===== config.mk =====
export PLATFORM = ihp-sg13g2
export DESIGN_NAME = data_memory_arbiter
export DESIGN_NICKNAME = d
export VERILOG_FILES = /design/src/rtl/cpu_mem_pkg.sv /design/src/rtl/mem_latency_timer.sv /design/src/rtl/data_memory_arbiter.sv
export SDC_FILE = /design/constraint.sdc
export NUM_CORES = 1
export LEC_CHECK = 0
export BUFFER_PORTS_ARGS = -buffer_cell sg13g2_buf_2
export CAP_MARGIN = 5
export CORE_MARGIN = 30
export CORE_UTILIZATION = 51
export DETAILED_ROUTE_END_ITERATION = 7
export PLACE_DENSITY = 0.93
export SLEW_MARGIN = 10
export SYNTH_ARGS = -nofsm -noshare
export SYNTH_HDL_FRONTEND = slang
export SYNTH_SLANG_ARGS = --single-unit

===== constraint.sdc =====
create_clock -name clk -period 6.8 [get_ports clk]
set_input_delay 1.7 -clock clk [delete_from_list [all_inputs] [get_ports clk]]
set_output_delay 1.7 -clock clk [all_outputs]
set_load 0.01 [all_outputs]

===== src/rtl/cpu_mem_pkg.sv =====
// Shared types and constants for the data-memory arbiter slice.
package cpu_mem_pkg;

   localparam int ADDR_W           = 16;
   localparam int DATA_W           = 16;
   localparam int MEM_LATENCY_DEF  = 2;
   localparam int EXT_MAX_WAIT_DEF = 4;

   typedef enum logic [1:0] {
      IDLE        = 2'd0,
      CPU_RD_WAIT = 2'd1,
      CPU_RD_DONE = 2'd2,
      EXT_RD_WAIT = 2'd3
   } arb_state_t;

endpackage


===== src/rtl/mem_latency_timer.sv =====
// Loadable down-counter timing a memory read; done marks the cycle whose
// decrement reaches zero, which is the cycle the read data is valid.
module mem_latency_timer #(
   parameter int MEM_LATENCY = 2
) (
   input  logic clk,
   input  logic reset,
   input  logic load,
   output logic done
);

   localparam int CNT_W = $clog2(MEM_LATENCY + 1);

   logic [CNT_W-1:0] cnt;

   always_ff @(posedge clk or posedge reset) begin
      if (reset) begin
         cnt <= '0;
      end else if (load) begin
         cnt <= CNT_W'(MEM_LATENCY);
      end else if (cnt != '0) begin
         cnt <= cnt - CNT_W'(1);
      end
   end

   assign done = (cnt == CNT_W'(1));

endmodule


===== src/rtl/data_memory_arbiter.sv =====
// Single-port data memory arbiter between the CPU memory stage and an
// external loader/debug port; also generates the pipeline stall.
//
// state        | meaning
// IDLE         | free; may issue one CPU or ext access this cycle
// CPU_RD_WAIT  | CPU read in flight, waiting on memory latency
// CPU_RD_DONE  | cpu_rdata valid, pipeline advances, no issue
// EXT_RD_WAIT  | ext read in flight; last cycle pulses ext_rvalid
module data_memory_arbiter
   import cpu_mem_pkg::*;
#(
   parameter int MEM_LATENCY  = MEM_LATENCY_DEF,
   parameter int EXT_MAX_WAIT = EXT_MAX_WAIT_DEF
) (
   input  logic              clk,
   input  logic              reset,
   input  logic              cpu_read_req,
   input  logic              cpu_write_req,
   input  logic [ADDR_W-1:0] cpu_addr,
   input  logic [DATA_W-1:0] cpu_wdata,
   output logic [DATA_W-1:0] cpu_rdata,
   output logic              stall_pipeline,
   input  logic              ext_req,
   input  logic              ext_we,
   input  logic [ADDR_W-1:0] ext_addr,
   input  logic [DATA_W-1:0] ext_wdata,
   output logic              ext_gnt,
   output logic [DATA_W-1:0] ext_rdata,
   output logic              ext_rvalid,
   output logic              mem_en,
   output logic              mem_we,
   output logic [ADDR_W-1:0] mem_addr,
   output logic [DATA_W-1:0] mem_wdata,
   input  logic [DATA_W-1:0] mem_rdata
);

   localparam int WAIT_W = $clog2(EXT_MAX_WAIT + 1);

   arb_state_t        state, state_nxt;
   logic [WAIT_W-1:0] wait_cnt;
   logic              cpu_rd, cpu_wr, cpu_any;
   logic              ext_win, cpu_win;
   logic              timer_load, timer_done;
   logic              cpu_capture, ext_capture;

   // A simultaneous read and write request is a store; the read is dropped.
   assign cpu_wr  = cpu_write_req;
   assign cpu_rd  = cpu_read_req & ~cpu_write_req;
   assign cpu_any = cpu_rd | cpu_wr;

   mem_latency_timer #(.MEM_LATENCY(MEM_LATENCY)) u_timer (
      .clk   (clk),
      .reset (reset),
      .load  (timer_load),
      .done  (timer_done)
   );

   always_ff @(posedge clk or posedge reset) begin
      if (reset) begin
         state <= IDLE;
      end else begin
         state <= state_nxt;
      end
   end

   always_comb begin
      state_nxt   = state;
      ext_win     = 1'b0;
      cpu_win     = 1'b0;
      timer_load  = 1'b0;
      cpu_capture = 1'b0;
      ext_capture = 1'b0;
      case (state)
         IDLE: begin
            if (ext_req && (!cpu_any || wait_cnt == WAIT_W'(EXT_MAX_WAIT))) begin
               ext_win = 1'b1;
               if (!ext_we) begin
                  timer_load = 1'b1;
                  state_nxt  = EXT_RD_WAIT;
               end
            end else if (cpu_any) begin
               cpu_win = 1'b1;
               if (cpu_rd) begin
                  timer_load = 1'b1;
                  state_nxt  = CPU_RD_WAIT;
               end
            end
         end
         CPU_RD_WAIT: begin
            if (timer_done) begin
               cpu_capture = 1'b1;
               state_nxt   = CPU_RD_DONE;
            end
         end
         CPU_RD_DONE: state_nxt = IDLE;
         EXT_RD_WAIT: begin
            if (ext_rvalid) begin
               state_nxt = IDLE;
            end else if (timer_done) begin
               ext_capture = 1'b1;
            end
         end
         default: state_nxt = IDLE;
      endcase
   end

   // Combinational outputs are forced low while reset is held.
   always_comb begin
      ext_gnt        = ext_win & ~reset;
      mem_en         = (ext_win | cpu_win) & ~reset;
      mem_we         = mem_en & (ext_win ? ext_we : cpu_wr);
      mem_addr       = '0;
      mem_wdata      = '0;
      if (mem_en) begin
         mem_addr  = ext_win ? ext_addr  : cpu_addr;
         mem_wdata = ext_win ? ext_wdata : cpu_wdata;
      end
      stall_pipeline = ~reset & cpu_any &
                       ((cpu_rd & (state != CPU_RD_DONE)) | ext_win | (state == EXT_RD_WAIT));
   end

   always_ff @(posedge clk or posedge reset) begin
      if (reset) begin
         wait_cnt   <= '0;
         cpu_rdata  <= '0;
         ext_rdata  <= '0;
         ext_rvalid <= 1'b0;
      end else begin
         ext_rvalid <= ext_capture;
         if (cpu_capture) cpu_rdata <= mem_rdata;
         if (ext_capture) ext_rdata <= mem_rdata;
         if (ext_gnt) begin
            wait_cnt <= '0;
         end else if (ext_req && wait_cnt != WAIT_W'(EXT_MAX_WAIT)) begin
            wait_cnt <= wait_cnt + WAIT_W'(1);
         end
      end
   end

endmodule

* Word level (Yosys, flattened, before mapping)
Index checks and enable logic that the tools add are counted.
** Cells by class
- Add/sub/neg operators :: 2
- Eq/ne operators :: 12
- Multiplexer cells :: 30
- Bitwise gates (word level) :: 13
- Reductions and logical operators :: 9
** Operators by type and width (count)
- 2-to-1 mux 16 bit :: 4
- 2-to-1 mux 2 bit :: 8
- 2-to-1 mux 1 bit :: 15
- inequality test 3 bit, second input constant :: 4
- one-hot mux 2 bit (4 select lines) :: 1
- AND 1 bit :: 7
- 2-to-1 mux 3 bit :: 2
- inequality test 2 bit, second input constant :: 3
- nonzero test 2 bit :: 3
- AND reduction 5 bit :: 1
- == test 2 x 1 -> 1 bit, second input constant :: 2
- == test 2 bit, second input constant :: 2
- bitwise OR 1 bit :: 4
- adder 3 x 1 -> 3 bit, second input constant :: 1
- == test 3 bit, second input constant :: 1
- logical AND 1 bit :: 2
- logical NOT 2 bit :: 1
- NOT 1 bit :: 2
- subtractor 2 x 1 -> 2 bit, second input constant :: 1
- logical NOT 1 bit :: 1
- logical OR 1 bit :: 1
** Word-level totals
- Flip-flop bits (word level) :: 40
- Input port bits :: 86
- Output and inout bits :: 69

* Longest topological paths before layout
Gate-level depths: netlist of the first run.
- Depth in word-level cells :: 11
- Gate-level depth with buffers :: 7
- Gate-level depth less buffers :: 4

* By module
A second synthesis of the first run with hierarchy kept.
** Unflattened totals
- Cells, all modules :: 274
- Area total of the unflattened synthesis :: 4739.2 µm²
** Modules (own cells, without submodules)
- data_memory_arbiter :: instances 1, cells each 267, area each 4590.4 µm²
- mem_latency_timer :: instances 1, cells each 7, area each 148.8 µm²

* Least setup slack after synthesis of the first run
No wires, ideal clock.
- Path type :: input to output
- Start point :: in reset
- End point :: out mem_addr[0]
- Data arrival time :: 2.897 ns
- Required time :: 5.100 ns
- Setup slack :: 2.203 ns
- Stages :: 6
- Path buffers :: 2
- Cells stage by stage :: inv_1 -> nand2b_1 -> or2_1 -> buf_8 -> buf_16 -> a21oi_2
** On the way
- Longest elaborated chain between the ends :: 3
** RTL lines
- from (decl) :: RTL line data_memory_arbiter.sv:16 : input logic reset,
- NOT 1 bit :: RTL line data_memory_arbiter.sv:110 : mem_en = (ext_win | cpu_win) & ~reset;
- AND 1 bit :: RTL line data_memory_arbiter.sv:110
- 2-to-1 mux 16 bit :: RTL line data_memory_arbiter.sv:114 : if (mem_en) begin
- to (decl) :: RTL line data_memory_arbiter.sv:32 : output logic [ADDR_W-1:0] mem_addr,
Every way passes these cells.

* Final worst setup path of the first run
- Start point :: in ext_req
- End point :: out mem_addr[8]
** On the way
- Longest elaborated chain between the ends :: 6
- Elaborated cells between the ends (all ways) :: 9
- Classes of those cells :: mux: 6; bitwise: 2; reduce/logical: 1
** RTL lines
- from (decl) :: RTL line data_memory_arbiter.sv:23 : input logic ext_req,
- logical AND 1 bit * :: RTL line data_memory_arbiter.sv:75 : if (ext_req && (!cpu_any || wait_cnt == WAIT_W'(EXT_MAX_WAIT))) begin
- 2-to-1 mux 1 bit :: RTL line data_memory_arbiter.sv:75
- 2-to-1 mux 1 bit :: RTL line data_memory_arbiter.sv:73 : case (state)
- bitwise OR 1 bit :: RTL line data_memory_arbiter.sv:110
- AND 1 bit :: RTL line data_memory_arbiter.sv:110
- 2-to-1 mux 16 bit * :: RTL line data_memory_arbiter.sv:114
Mark *: on every way between the ends. The rest lies on a longest branch, timed or not.

==> results of run 1 <==
==> stage by stage <==
step	utilization, %	instance area, µm²	hold slack [ns]
final	67.6	6100	0.277
after global routing	67.6	6100	0.286
after CTS	67.6	6100	0.278
after detailed placement	66.2	5970	0.266
after global placement	66.2	5970	0.258
after floorplan	-	4710	0.249
==> area by class of cell <==
cell class | count | area [µm²] | share of cell area, %
sequential | 40 | 1960 | 32.1
multi-input combinational | 171 | 2150 | 35.2
inverter | 38 | 207 | 3.39
timing repair buffer | 190 | 1660 | 27.2
clock buffer | 9 | 131 | 2.14
==> cell families (layout without fill, tap and decap cells) <==
| kind of cell | after synthesis | in the layout | synth area share, % |
|---|---|---|---|
| DFF | 40 | 40 | 41.6 |
| buffers and inverters | 61 | 237 | 12.7 |
| AOI/OAI and AO/OA | 73 | 73 | 17.6 |
| and+or+nand+nor | 63 | 63 | 14.7 |
| xor gates and xnor gates | 2 | 2 | 0.617 |
| muxes | 33 | 33 | 12.7 |
==> power breakdown <==
group | internal (µW) | switching, µW
Combinational | 174 | 201
Sequential | 457 | 38.1
Clock | 48.4 | 49.1
==> final timing paths <==
check | startpoint | end | cells after the start
max | ext_req | mem_addr[8] | 10
min | u_timer.cnt[0]$_DFFE_PP0P_ | u_timer.cnt[0]$_DFFE_PP0P_ | 1
max reg2reg | state[0]$_DFFE_PP0P_ | cpu_rdata[8]$_DFFE_PP0P_ | 4
min reg2reg | u_timer.cnt[0]$_DFFE_PP0P_ | u_timer.cnt[0]$_DFFE_PP0P_ | 1
max in group asynchronous | reset | cpu_rdata[2]$_DFFE_PP0P_ | 5
min in group asynchronous | reset | cpu_rdata[8]$_DFFE_PP0P_ | 2
==> routing by layer <==
| layer | GRT usage [%] | wire, µm | share of wire, % | up-vias |
|---|---|---|---|---|
| Metal5 | 0 | 0 | 0 | - |
| Metal4 | 0 | 298 | 2.1 | 0 |
| Metal3 | 11.7 | 6110 | 44 | 45 |
| Metal2 | 19.7 | 7530 | 54 | 1138 |
| Metal1 | - | - | - | 1310 |
==> worst register-to-register path, delay by kind of cell (launching register included) <==
kind | cells | stage delay [ns]
buffers and inverters | 1 | 0.26
and+or+nand+nor | 2 | 0.42
DFF | 1 | 0.21
muxes | 1 | 0.22
==> registers in the layout (all words and copies together), names as in the netlist <==
signal / flops
cpu_rdata: 16
ext_rdata: 16
wait_cnt: 3
state: 2
u_timer.cnt: 2
ext_rvalid: 1
==> synthesized netlist by cell type, drive strengths merged <==
master	instances
nor3	4
nand2	3
nand3b	2
a21o	2
nand2b	6
mux2	33
buf	23
inv	38
a21oi	34
a22oi	1
or3	33
nor2	6
dfrbpq	40
or2	2
xor2	2
nand3	1
nor2b	4
nor4	1
o21ai	36
and2	1
==> results.md, run 1 <==
* Status: complete, no violations
* Initial core utilization at a little over half
* Slew @ Worst Pin at ~0.25 ns
* TAP cells at 0
* Tcrit/Tclk final at between 60 and 70%
* CORE AREA at 9030 µm²
* WL final at 13900 µm
* CTS tree: built
* Syn_nets at between 300 and 400
* Final hold viol count at 0
* Share of cells above drive strength 1 at 43.3%
* Max clock buf depth at 2
* Top cell family by delay on the critical path: buffers and inverters
* Post-CTS sizing at 0
* Unrepaired setup endpoints after global routing: no
* Required time worst endpoint at 5.10 ns
* 1st-iter DRT viols at approximately 130
* Yosys warns at 1
* Routed len/inst at 31.1 µm
* Setup CP Type: in2out
* Post-route insts no fill at around 450
* Top cell type's share of synthesized area at around two fifths
* Unique masters post-synth at 27
* GP Congestion at approximately 0.63
* CP endpoint kind: output pin
* Num CTS Buffers at 9
* Initial antenna violation count at 0
* Pre-CTS WS at between 2 and 2.5 ns
* Die H at 156 µm
* Port Buf Inserts at roughly 150
* Worst min-delay path category: reg2reg
* Vias/cell at between 5 and 6
* VDD IR max at roughly 1.6 mV
* Fin crit period at around 4.8 ns
* Clk pin slew, worst setup/hold paths at ~0.040 ns
* Final nets at 536
* Post-Syn Instances at 272
* Htree depth at 3
* Post-CTS setup buffers at 0
* Crit-path cells: buf_2 -> nor2b_2 -> a22oi_1 -> buf_1 -> buf_1 -> buf_1 -> buf_1 -> o21ai_1 -> a21oi_2 -> buf_2
* Pwr Total at about 970 µW
* Cell count after placement at between 400 and 500
* Gr usage total at 7.62%
* Layout Area Growth over Synthesis at 29.7%
* Crit-path max cell delay at approximately 0.21 ns
* Global route total overflow at 0
* Critical path launch point type: input port
* Row cnt at 25
* Area of the die at 24400 µm²
* # setup viols final at 0
* CTS hold repair buffers at 0
* R2R Setup Slk at roughly 5.6 ns
* Post-synthesis sequential area ratio at 41.6%
* Post-synthesis average cell area at between 15 and 20 µm²
* Fillcell total at roughly 420
* Fmax at approximately 0.21 GHz
* Remaining DRCs at 0
* Slowest-stage cell, CP: a22oi_1
* I/O pin cnt at roughly 160
* Pins over their fanout limit at 0
* Crit Path Max Fanout at 8
* Worst path arrival time at about 3.1 ns
* Largest net degree at the start of global routing at 9
* Antenna diodes at 0
* WP buf/inv at 6
* Antenna Violating Nets Remaining at 0
* DRT Pass-1 Iters at 4
* Worst setup margin at ~2.0 ns
* Via count at 2493
* Max-cap violation count at 0
* Post-DP HPWL at ~12000 µm
* Final TNS setup at 0 ns
* Most used cell, CP: buf_1
* Post-synth top area cell: dfrbpq_1
* Synth area leaders: dfrbpq_1, mux2_1, a21oi_2
* Clk sink count at 40
* Clock skew at approximately 0.0025 ns
* Pleak at approximately 0.23 µW
* Slew Limit Fails at 0
* Pwr per Cell Area at 159 nW/µm²
* Skew-Pair Late Insertion Delay at around 0.22 ns
* Most frequent cells in the layout: buf_2, dfrbpq_1, inv_1
* Seq cells post-synth at 40
* Clk root buf: buf_4
* Commonest non-fill, non-tap cell in the layout: buf_2
* DIE WIDTH at between 150 and 200 µm
* Post-Syn Area at 4710 µm²
* First-pass GRT wire length at just under 20000 µm
* Worst rel slew slack at between 90% and 100%
* Vias in the first global route at roughly 2600
(Power assumes the default switching activity.)
==> run 2, diff against run 1 <==
- ABC_AREA: unset -> 1
- CORE_UTILIZATION: 51 -> 45
- PLACE_DENSITY: 0.93 -> 0.87
- clock period: 6.8 -> 4.7 ns (I/O delays scaled with it)
==> results.md, run 2 <==
* Metal2 GRT Util at about an eighth
* GRT Max-Usage Layer: Metal3
* GRT Metal3 Usage at 13.7%
* Multi-input gate area at between 1500 and 2000 µm²
* Initial core utilization at a little under half
* Clock skew at about 0.0019 ns
* Post-synthesis average cell area at approximately 14 µm²
* Status: complete, no violations
* Reg2Reg Depth at 8
* Yosys warns at 1
* Primary FF master, synth: dfrbpq_1
* I/O pin cnt at between 150 and 200
* GP Congestion at between 0.6 and 0.7
* Largest net degree at the start of global routing at 9
* Die H at 156 µm
* Cell area after layout at between 5000 and 6000 µm²
* Post-Syn Area at ~4100 µm²
* Top cell type's share of synthesized area at 47.7%
* Vias/cell at 5.05
* Synth cell count leaders: inv_1, a21oi_1, o21ai_1, dfrbpq_1, nand2_1
* Clk root buf: buf_4
* CTS hold repair buffers at 0
* Sequential Area at 1960 µm²
* TAP cells at 0
* DIE WIDTH at roughly 160 µm
* Area of the die at between 20000 and 25000 µm²
* Wl on Metal2 at 5230 µm
* Worst rel slew slack at between 90% and 100%
* First-pass GRT wire length at approximately 18000 µm
* Syn_nets at 380
* Max clock buf depth at 2
* Final hold viol count at 0
* Crit Path Max Fanout at 7
* Post-CTS setup buffers at 0
* Fin crit period at between 3 and 4 ns
* Layout Area Growth over Synthesis at 35.0%
* Worst path arrival time at around 2.3 ns
* Cell Area, Placed at approximately 5400 µm²
* Synth area leaders: dfrbpq_1, a21oi_1, o21ai_1
* Htree depth at 3
* Commonest non-fill, non-tap cell in the layout: buf_2
* Share of cells above drive strength 1 at between 30% and 40%
* Initial antenna violation count at 0
* WL final at ~13000 µm
* Skew-Pair Late Insertion Delay at roughly 0.22 ns
* Post-CTS sizing at 0
* CORE AREA at between 8000 and 9000 µm²
* Num CTS Buffers at 9
* Slew @ Worst Pin at 0.226 ns
* Seq cells post-synth at 40
* Final TNS setup at 0 ns
* Post-synth top area cell: dfrbpq_1
* Worst min-delay path category: reg2reg
* Pwr per Cell Area at approximately 240 nW/µm²
* Row cnt at 25
* Post-Syn Instances at 294
* Gr usage total at a little under 7%
* Unique masters post-synth at 19
* Worst setup margin at 1.20 ns
* VDD IR max at around 3.1 mV
* Fmax at ~0.29 GHz
* Routed len/inst at approximately 27 µm
* Post-DP HPWL at around 11000 µm
* Remaining DRCs at 0
* Max-cap violation count at 0
* # setup viols final at 0
* Critical path launch point type: input port
* Required time worst endpoint at between 3 and 4 ns
* Top-count cell post-synth: inv_1
* Unrepaired setup endpoints after global routing: no
* DRT Pass-1 Iters at 4
* Global route total overflow at 0
* Via count at around 2400
* Largest regs: cpu_rdata x16, ext_rdata x16, wait_cnt x3
* Pre-CTS WS at 1.21 ns
* Port Buf Inserts at between 150 and 200
* Slew Limit Fails at 0
* Metal4 usage at 0%
* Vias in the first global route at 2440
* Tcrit/Tclk final at 74.5%
* Clk sink count at 40
* Hold path cells at 2
* Setup CP Type: in2out
* Final nets at approximately 560
* Routed wl Metal3 at between 7000 and 8000 µm
* 1st-iter DRT viols at approximately 110
* Pins over their fanout limit at 0
* Antenna diodes at 0
* Clk pin slew, worst setup/hold paths at around 0.040 ns
* Antenna Violating Nets Remaining at 0
* Metal4 WL at between 100 and 150 µm
* Most frequent cells in the layout: buf_2, inv_1, a21oi_1
* Post-synthesis sequential area ratio at ~48%
* Fillcell total at a little over 500
* CTS tree: built
* Pleak at roughly 0.24 µW
* CP endpoint kind: output pin
[run 2: final timing paths]
kind	startpoint	to	slack, ns
setup / recovery	cpu_write_req	mem_wdata[14]	1.20
hold / removal	cpu_rdata[9]$_DFFE_PP0P_	cpu_rdata[9]$_DFFE_PP0P_	0.29
setup reg to reg	u_timer.cnt[1]$_DFFE_PP0P_	cpu_rdata[7]$_DFFE_PP0P_	3.42
hold reg to reg	cpu_rdata[9]$_DFFE_PP0P_	cpu_rdata[9]$_DFFE_PP0P_	0.29
max in group asynchronous	reset	cpu_rdata[11]$_DFFE_PP0P_	2.86
min in group asynchronous	reset	wait_cnt[0]$_DFFE_PP0P_	1.29
[run 2: power by group]
part / internal (µW) / switching, µW
registers: 684 / 59.0
logic: 206 / 257
clock network: 70.0 / 68.5
total: 960 / 384
[run 2: area by class of cell]
cell class                 instances  share of cell area (%)
sequential                        40                    35.3
timing repair buffer             182                    28.8
inverter                          59                    5.89
multi-input combinational        177                    27.6
clock buffer                       9                    2.35
[run 2: through the flow]
step / std cells / hold slack (ns) / utilization, % / total power, µW
after floorplan: 294 / 0.271 / - / 998
after global placement: 458 / 0.277 / 60.3 / 1200
after detailed placement: 458 / 0.281 / 60.3 / 1220
after CTS: 467 / 0.293 / 61.8 / 1360
after global routing: 467 / 0.304 / 61.8 / 1430
final: 467 / 0.289 / 61.8 / 1340
[run 2: kinds of logic after synthesis]
| kind of cell | share of synthesized area [%] |
|---|---|
| AO/OA/AOI/OAI | 22.7 |
| XOR/XNOR | 0.353 |
| buffers and inverters | 15.1 |
| flip-flops | 47.7 |
| AND/OR/NAND/NOR | 14.2 |
[run 2: worst max-delay path: stages]
cell and delay, ns:
buf_2 0.07, nand2b_2 0.12, nand2_2 0.05, nand3_1 0.19, buf_1 0.18, buf_1 0.14, buf_1 0.14, o21ai_1 0.11
a21oi_1 0.05, buf_2 0.10
[run 2: routing by layer]
layer   share of wire (%)  vias up
Metal3                 58       32
Metal5                  0        -
Metal1                  -     1309
Metal2                 41     1019
Metal4                1.0        0
==> run 3, diff against run 2 <==
- ABC_AREA: 1 -> 0
- CORE_UTILIZATION: 45 -> 43
- PLACE_DENSITY: 0.87 -> 0.84
- clock period: 4.7 -> 3 ns (I/O delays scaled with it)
==> results.md, run 3 (same netlist as run 1, synthesis figures left out) <==
* Remaining DRCs at 0
* FF-to-FF Start: wait_cnt[0]$_DFFE_PP0P_
* Clk sink count at 40
* Layout Area Growth over Synthesis at 29.8%
* Vias/cell at 5.32
* Clk root buf: buf_4
* Fillcell total at 576
* # setup viols final at 0
* Status: complete, no violations
* Largest regs: cpu_rdata x16, ext_rdata x16, wait_cnt x3
* Switching Share at 29.0%
* Unrepaired setup endpoints after global routing: no
* Max-cap violation count at 0
* Required time worst endpoint at approximately 2.3 ns
* Max clock buf depth at 2
* Pwr Total at approximately 2200 µW
* Row cnt at 27
* Worst rel slew slack at 90.5%
* Antenna Violating Nets Remaining at 0
* Setup CP Type: in2out
* Vias in the first global route at roughly 2500
* Htree depth at 3
* GP Congestion at between 0.6 and 0.7
* WL final at ~13000 µm
* 1st-iter DRT viols at 104
* Die H at roughly 160 µm
* Gr usage total at under 10%
* Multi-input gate area at around 2100 µm²
* Via count at about 2400
* Initial core utilization at between 40% and 50%
* Post-route insts no fill at between 400 and 500
* Cell Area, Placed at ~6000 µm²
* Final hold viol count at 0
* DIE WIDTH at 165 µm
* Post-CTS sizing at 0
* Worst path arrival time at 1.79 ns
* Critical Path Start: ext_req
* Slew Limit Fails at 0
* Cell area after layout at a little over 6000 µm²
* I/O pin cnt at about 160
* Share of cells above drive strength 1 at 43.8%
* Hold path cells at 1
* Fin crit period at around 2.5 ns
* Commonest non-fill, non-tap cell in the layout: buf_2
* Global route total overflow at 0
* Crit Path Max Fanout at 8
* Slew @ Worst Pin at ~0.24 ns
* Num CTS Buffers at 9
* Pins over their fanout limit at 0
* Sequential power share at 51.5%
* Largest net degree at the start of global routing at 9
* Most frequent cells in the layout: buf_2, dfrbpq_1, inv_1
* First-pass GRT wire length at ~19000 µm
* VDD IR max at around 3.3 mV
* Initial antenna violation count at 0
* Reg2reg end: u_timer.cnt[1]$_DFFE_PP0P_
* Clock skew at between 0.003 and 0.004 ns
* Routed len/inst at ~30 µm
* Fmax at slightly below 0.4 GHz
* Combinational share of power at between 30% and 40%
* Internal power at about 1500 µW
* Clk pin slew, worst setup/hold paths at 0.04 ns
* Port Buf Inserts at 154
* CP endpoint kind: output pin
* Post-CTS setup buffers at 0
* CTS hold repair buffers at 0
* Clock power share at 10.0%
* Worst hold slack at between 0.2 and 0.3 ns
* R2R Setup Slk at 1.80 ns
* Antenna diodes at 0
* Hold wc startpoint: u_timer.cnt[0]$_DFFE_PP0P_
* CORE AREA at 10600 µm²
* Cell count after placement at about 440
* Sequential Area at approximately 2000 µm²
* TAP cells at 0
* Post-DP HPWL at ~12000 µm
* Switching power at 631 µW
* Reg2Reg Depth at 6
* CTS tree: built
* Skew-Pair Late Insertion Delay at 0.21 ns
* Final TNS setup at 0 ns
* Final nets at around 540
* Critical path launch point type: input port
* Hold EP: u_timer.cnt[0]$_DFFE_PP0P_
* Area of the die at between 20000 and 30000 µm²
* Pwr per Cell Area at between 300 and 400 nW/µm²
* Tcrit/Tclk final at around 85%
* Pleak at 0.326 µW
* DRT Pass-1 Iters at 4
* Worst min-delay path category: reg2reg
==> run 3: routing by layer <==
metal	part of all wire (%)	vias to the layer above	wire length, µm	track usage (%)
Metal3	49	25	6610	11.3
Metal4	1.1	0	146	0
Metal2	50	1053	6650	15.3
Metal5	0	-	0	0
Metal1	-	1305	-	-
==> run 3: area by class of cell <==
class,instances,share of cell area [%]
multi-input cells,171,35.2
flip-flops and latches,40,32.1
repair buffers,190,27.2
inverters,38,3.39
clock buffers,9,2.14
==> run 3: power groups by stage <==
| stage | clock (µW) | sequential [µW] | combinational (µW) |
|---|---|---|---|
| 3_3_place_gp | 0 | 1120 | 819 |
| 5_1_grt | 240 | 1140 | 914 |
| 4_1_cts | 224 | 1120 | 848 |
| 2_1_floorplan | 0 | 1150 | 515 |
| 6_report | 217 | 1120 | 836 |
| 3_5_place_dp | 0 | 1130 | 843 |
==> run 3: worst max path at each step <==
stage                   end  cells after the start
6_report        mem_addr[8]                      8
5_1_grt        mem_wdata[2]                      8
4_1_cts        mem_wdata[6]                      8
3_5_place_dp   mem_wdata[6]                      8
3_3_place_gp   mem_wdata[5]                      8
2_1_floorplan   mem_addr[0]                      6
==> run 3: worst max-delay path: stages <==
cell and delay, ns:
buf_2 0.09, nor2b_2 0.10, a22oi_1 0.21, buf_2 0.17
buf_1 0.17, o21ai_1 0.12, a21oi_2 0.08, buf_2 0.10
==> run 3: per-stage QoR <==
stage	worst slack, ns	util (%)
after floorplan	0.303	-
final	0.458	57.5
after global routing	0.375	57.5
after detailed placement	0.471	56.2
after CTS	0.469	57.5
after global placement	0.496	56.2
